$ cat config.mk
export PLATFORM = ihp-sg13g2
export DESIGN_NAME = uart_rx
export DESIGN_NICKNAME = d
export VERILOG_FILES = /design/src/rtl/uart_rx.sv
export SDC_FILE = /design/constraint.sdc
export NUM_CORES = 1
export LEC_CHECK = 0
export CORE_ASPECT_RATIO = 1.25
export CORE_MARGIN = 22
export CORE_UTILIZATION = 50
export CTS_BUF_LIST = sg13g2_buf_2 sg13g2_buf_4 sg13g2_buf_8
export DETAILED_ROUTE_END_ITERATION = 8
export DONT_BUFFER_PORTS = 1
export GPL_ROUTABILITY_DRIVEN = 0
export HOLD_SLACK_MARGIN = 0.12
export PLACE_DENSITY = 0.68
export SYNTH_ARGS = -nofsm -noshare
export SYNTH_HDL_FRONTEND = slang
export SYNTH_SLANG_ARGS = --single-unit
export TNS_END_PERCENT = 20
$ cat constraint.sdc
create_clock -name CLOCK_50 -period 1.7 [get_ports CLOCK_50]
set_clock_uncertainty 0.1 [all_clocks]
set_input_delay 0.085 -clock CLOCK_50 [delete_from_list [all_inputs] [get_ports CLOCK_50]]
set_output_delay 0.085 -clock CLOCK_50 [all_outputs]
set_load 0.01 [all_outputs]
$ cat src/rtl/uart_rx.sv
// uart_rx: oversampling asynchronous serial receiver, 8N1 by default.
// Define UART_RX_PARITY_EN to receive 8E1 frames (even parity bit between data and stop).
module uart_rx #(
  parameter int unsigned CLKS_PER_BIT = 434
) (
  input  logic       CLOCK_50,
  input  logic       rst,
  input  logic       i_RX_Serial,
  output logic       o_RX_DV,
  output logic [7:0] o_RX_Byte,
  output logic       o_RX_Err
);

  localparam int unsigned CW = $clog2(CLKS_PER_BIT);
  localparam logic [CW-1:0] LAST_CNT = CW'(CLKS_PER_BIT - 1);
  localparam logic [CW-1:0] HALF_CNT = CW'((CLKS_PER_BIT - 1) / 2);

`ifdef UART_RX_PARITY_EN
  typedef enum logic [2:0] {IDLE, START, DATA, PARITY, STOP} state_t;
`else
  typedef enum logic [2:0] {IDLE, START, DATA, STOP} state_t;
`endif

  logic [1:0]    r_sync;
  state_t        r_state;
  logic [CW-1:0] r_clk_cnt;
  logic [2:0]    r_bit_idx;
  logic [7:0]    r_data;
  logic [7:0]    r_byte;
  logic          r_dv;
  logic          r_err;
  logic          r_hold;

  state_t        w_state;
  logic [CW-1:0] w_clk_cnt;
  logic [2:0]    w_bit_idx;
  logic [7:0]    w_data;
  logic [7:0]    w_byte;
  logic          w_dv;
  logic          w_err;
  logic          w_hold;
  logic          w_rx_s;
  logic          w_cnt_done;
  logic          w_frame_ok;

`ifdef UART_RX_PARITY_EN
  logic          r_par_err;
  logic          w_par_err;
`endif

  assign w_rx_s     = r_sync[1];
  assign w_cnt_done = (r_clk_cnt == LAST_CNT);
`ifdef UART_RX_PARITY_EN
  assign w_frame_ok = w_rx_s & ~r_par_err;
`else
  assign w_frame_ok = w_rx_s;
`endif

  // Two-flop synchronizer; idles high so reset never looks like a start bit.
  always_ff @(posedge CLOCK_50) begin
    if (!rst) begin
      r_sync <= 2'b11;
    end else begin
      r_sync <= {r_sync[0], i_RX_Serial};
    end
  end

  always_ff @(posedge CLOCK_50) begin
    if (!rst) begin
      r_state   <= IDLE;
      r_clk_cnt <= '0;
      r_bit_idx <= '0;
      r_data    <= '0;
      r_byte    <= '0;
      r_dv      <= 1'b0;
      r_err     <= 1'b0;
      r_hold    <= 1'b0;
`ifdef UART_RX_PARITY_EN
      r_par_err <= 1'b0;
`endif
    end else begin
      r_state   <= w_state;
      r_clk_cnt <= w_clk_cnt;
      r_bit_idx <= w_bit_idx;
      r_data    <= w_data;
      r_byte    <= w_byte;
      r_dv      <= w_dv;
      r_err     <= w_err;
      r_hold    <= w_hold;
`ifdef UART_RX_PARITY_EN
      r_par_err <= w_par_err;
`endif
    end
  end

  always_comb begin
    w_state   = r_state;
    w_clk_cnt = r_clk_cnt;
    w_bit_idx = r_bit_idx;
    w_data    = r_data;
    w_byte    = r_byte;
    w_dv      = 1'b0;
    w_err     = 1'b0;
    w_hold    = r_hold;
`ifdef UART_RX_PARITY_EN
    w_par_err = r_par_err;
`endif
    case (r_state)
      IDLE: begin
        w_clk_cnt = '0;
        w_bit_idx = '0;
        // After a low stop sample (break) the line must return high before a new start.
        if (w_rx_s) begin
          w_hold = 1'b0;
        end else if (!r_hold) begin
          w_state = START;
        end
      end
      START: begin
        if (r_clk_cnt == HALF_CNT) begin
          w_clk_cnt = '0;
          w_bit_idx = '0;
          w_state   = w_rx_s ? IDLE : DATA;
        end else begin
          w_clk_cnt = r_clk_cnt + CW'(1);
        end
      end
      DATA: begin
        if (w_cnt_done) begin
          w_clk_cnt         = '0;
          w_data[r_bit_idx] = w_rx_s;
          w_bit_idx         = r_bit_idx + 3'd1;
          if (r_bit_idx == 3'd7) begin
`ifdef UART_RX_PARITY_EN
            w_state = PARITY;
`else
            w_state = STOP;
`endif
          end
        end else begin
          w_clk_cnt = r_clk_cnt + CW'(1);
        end
      end
`ifdef UART_RX_PARITY_EN
      PARITY: begin
        if (w_cnt_done) begin
          w_clk_cnt = '0;
          w_par_err = (^r_data) ^ w_rx_s;
          w_state   = STOP;
        end else begin
          w_clk_cnt = r_clk_cnt + CW'(1);
        end
      end
`endif
      STOP: begin
        // Leave mid-stop-bit so a following start edge is never missed.
        if (w_cnt_done) begin
          w_clk_cnt = '0;
          w_state   = IDLE;
          w_hold    = ~w_rx_s;
          if (w_frame_ok) begin
            w_dv   = 1'b1;
            w_byte = r_data;
          end else begin
            w_err  = 1'b1;
          end
        end else begin
          w_clk_cnt = r_clk_cnt + CW'(1);
        end
      end
      default: begin
        w_state   = IDLE;
        w_clk_cnt = '0;
      end
    endcase
  end

  assign o_RX_DV   = r_dv;
  assign o_RX_Err  = r_err;
  assign o_RX_Byte = r_byte;

  a_dv_err_exclusive: assert property (@(posedge CLOCK_50) disable iff (!rst) !(r_dv && r_err));

endmodule
==> flow_metrics.env <==
export IMPL_drv_fanout=0
export IMPL_grt_pass1_vias=1349
export IMPL_p_switching_uw=210
export IMPL_wl_per_cell_um=21.1
export IMPL_wl_metal2_um=2700
export IMPL_seqPwrFrac=0.727
export IMPL_synth_xor_area_frac=0.0360
export IMPL_vias=1348
export IMPL_reg2reg_from="r_clk_cnt[0]$_SDFF_PN0_"
export IMPL_die_area_sq_um=15500
export IMPL_clock_power_share=0.254
export IMPL_cp_start_kind="flop"
export IMPL_synth_cell_types=31
export IMPL_dieWidth_um=116
export IMPL_synth_cell_area_sq_um=3230
export IMPL_cts_tree="built"
export IMPL_finalCritPeriodShare=0.892
export IMPL_cts_buffer_depth=2
export IMPL_grt_overflow=0
export IMPL_yosys_warnings=1
export IMPL_rsz0062_at_grt="no"
export IMPL_fin_ws_ps=183
export IMPL_yosysTopAreaCellShare=0.531
export IMPL_reg2reg_setup_slack_ps=180
export IMPL_power_mw=1.53
export IMPL_antenna_found_initial=0
export IMPL_drc=0
export IMPL_die_h_um=134
export IMPL_post_cts_resized=0
export IMPL_ant_nets=0
export IMPL_avgViaCountPerCell=5.81
export IMPL_power_internal_mw=1.32
export IMPL_route_metal4_wl_um=135
export IMPL_pwr_share_comb=0.019
export IMPL_synthMuxAreaShare=0.0843
export IMPL_drive_gt1_frac=0.0690
export IMPL_synth_comb_area_leader="simple AND/OR/NAND/NOR gates"
export IMPL_clock_latency_ps=220
export IMPL_route_metal3_wl_um=2050
export IMPL_synthSimpleGateAreaFrac=0.245
export IMPL_max_vdd_ir_drop_uv=3410
export IMPL_htreeDepth=3
export IMPL_end_kind="flop"
export IMPL_tap_cells=0
export IMPL_critPathKind="flop to flop"
export IMPL_ys_seq_elements=35
export IMPL_arrival_ps=1520
export IMPL_swShare=0.137
export IMPL_maxSlewViolCount=0
export IMPL_drt_total_wl_um=4890
export IMPL_p_leak_nw=170
export IMPL_syn_inst=178
export IMPL_dr_max_layer_used="Metal4"
export IMPL_setup_tns_final_ps=0
export IMPL_min_period_ps=1520
export IMPL_syn_mean_instance_area_sq_um=18.1
export IMPL_crit_path_start="r_clk_cnt[0]$_SDFF_PN0_"
export IMPL_crit_required_ps=1700
export IMPL_cts_sinks=35
export IMPL_detailed_place_hpwl_um=3600
export IMPL_core_area_sq_um=6220
export IMPL_num_rows=23
export IMPL_cp_cell_sequence="nand3b_1 > nor4_2 > nand4_1 > buf_1 > mux2_1 > and2_1"
export IMPL_slowest_delay_ps=270
export IMPL_grt_pass1_wl_um=7930
export IMPL_cts_setup_buffers=0
export IMPL_root_buffer="buf_4"
export IMPL_p_per_area_nw_per_um2=417
export IMPL_yosys_area_top_type="dfrbpq_1"
export IMPL_nets=232
export IMPL_final_util=0.590
export IMPL_min_path_type="flop to flop"
export IMPL_drt_iter0_drc=110
export IMPL_syn_to_final_growth_pct=13.7
export IMPL_diodes=0
export IMPL_track_usage=0.0466
export IMPL_yosys_top_cells_area="dfrbpq_1 (53%), mux2_1 (8.4%), nor2_1 (3.8%), and2_1 (3.4%), nand4_1 (3.0%)"
export IMPL_ios=13
export IMPL_max_freq_ghz=0.659
export IMPL_synth_compound_area_share=0.0601
export IMPL_worst_path_max_delay_cell="dfrbpq_1"
export IMPL_timing_slew_headroom=0.802
export IMPL_min_from="r_sync[0]$_SDFF_PN1_"
export IMPL_drtPass1Iterations=4
export IMPL_report_final_setup_viol=0
export IMPL_numPortBuffers=0
export IMPL_grt_max_degree=21
export IMPL_yosysSeqAreaShare=0.531
export IMPL_cts_made_buffers=9
export IMPL_worstMarginPinSlew_ps=497
export IMPL_finalHoldViolCount=0
export IMPL_final_cell_mix="dfrbpq_1 (35), tiehi (35), nor2_1 (17)"
export IMPL_cts_clk_slew_worst_paths_ps=40
export IMPL_dp_slack_ps=246
export IMPL_drv_cap=0
export IMPL_crit_fanout=8
export IMPL_start_util=0.519
export IMPL_status="completed"
## layer usage
metal   global-route usage  up-vias
Metal5                   0        -
Metal4                   0        0
Metal3              0.0698       30
Metal2               0.124      604
Metal1                   -      714
## repair_timing
item | 4_1_cts | 5_1_grt
hold buffers | 2 | 0
hold endpoints to repair | 35 | 0
endpoints found under the setup margin | 0 | 0
## registers in the layout (all words and copies together) (netlist names)
register	cells
r_hold	1
r_data	8
o_RX_Byte	8
r_state	2
r_bit_idx	3
r_sync	2
r_clk_cnt	9
o_RX_Err	1
o_RX_DV	1
## synthesized netlist by cell type
master	n
dfrbpq_1	35
nor2_1	17
mux2_1	15
and2_1	12
nand2_1	11
inv_1	9
nand4_1	9
a21oi_1	6
nand2b_1	6
nor4_1	6
buf_1	5
o21ai_1	5
xnor2_1	5
a21o_1	4
nand3_1	4
nor3_1	4
a221oi_1	3
nor2b_1	3
xor2_1	3
and3_1	2
nand2b_2	2
or2_1	2
or2_2	2
and4_2	1
buf_2	1
buf_4	1
buf_8	1
nand3b_1	1
nor4_2	1
or4_2	1
tiehi	1
## logic make-up after synthesis
group | Yosys count
buffers and inverters | 17
AOI/OAI and AO/OA | 18
other | 1
muxes | 15
and+or+nand+nor | 84
DFF | 35
xor gates and xnor gates | 8
## power by group through the flow
| stage | logic, mW | registers, mW | clock network, mW |
|---|---|---|---|
| final | 0.0289 | 1.11 | 0.389 |
| after global routing | 0.0333 | 1.11 | 0.433 |
| after CTS | 0.0259 | 1.11 | 0.400 |
| after detailed placement | 0.0195 | 1.13 | 0 |
| after global placement | 0.0191 | 1.13 | 0 |
| after floorplan | 0.0215 | 1.12 | 0 |
## layout make-up
type | instances | area, sq um
Sequential cell | 35 | 1710
Clock inverter | 5 | 27.2
Tie cell | 35 | 254
Inverter | 9 | 49.0
Fill cell | 342 | 2550
Timing Repair Buffer | 14 | 120
Multi-Input combinational cell | 125 | 1370
Clock buffer | 9 | 131
## metrics by stage
step / cell area (sq um) / instances / hold slack [ps]
after floorplan: 3470 / 212 / 81.8
after global placement: 3460 / 213 / 80.1
after detailed placement: 3460 / 213 / 81.9
after CTS: 3650 / 229 / 171
after global routing: 3670 / 232 / 180
final: 3670 / 232 / 167
## path summary, 6_finish.rpt
kind,to,depth (start not counted)
setup reg to reg,o_RX_Byte[5]$_SDFFE_PN0P_,6
hold / removal,r_sync[1]$_SDFF_PN1_,1
hold reg to reg,r_sync[1]$_SDFF_PN1_,1
setup / recovery,o_RX_Byte[5]$_SDFFE_PN0P_,6
## worst max-delay path, delay by kind of cell (launching register included)
kind,cells,cell delay (ps)
and+or+nand+nor,4,660
DFF,1,270
buffers and inverters,1,200
muxes,1,170
Note: power is estimated with default switching activity, not from simulation.
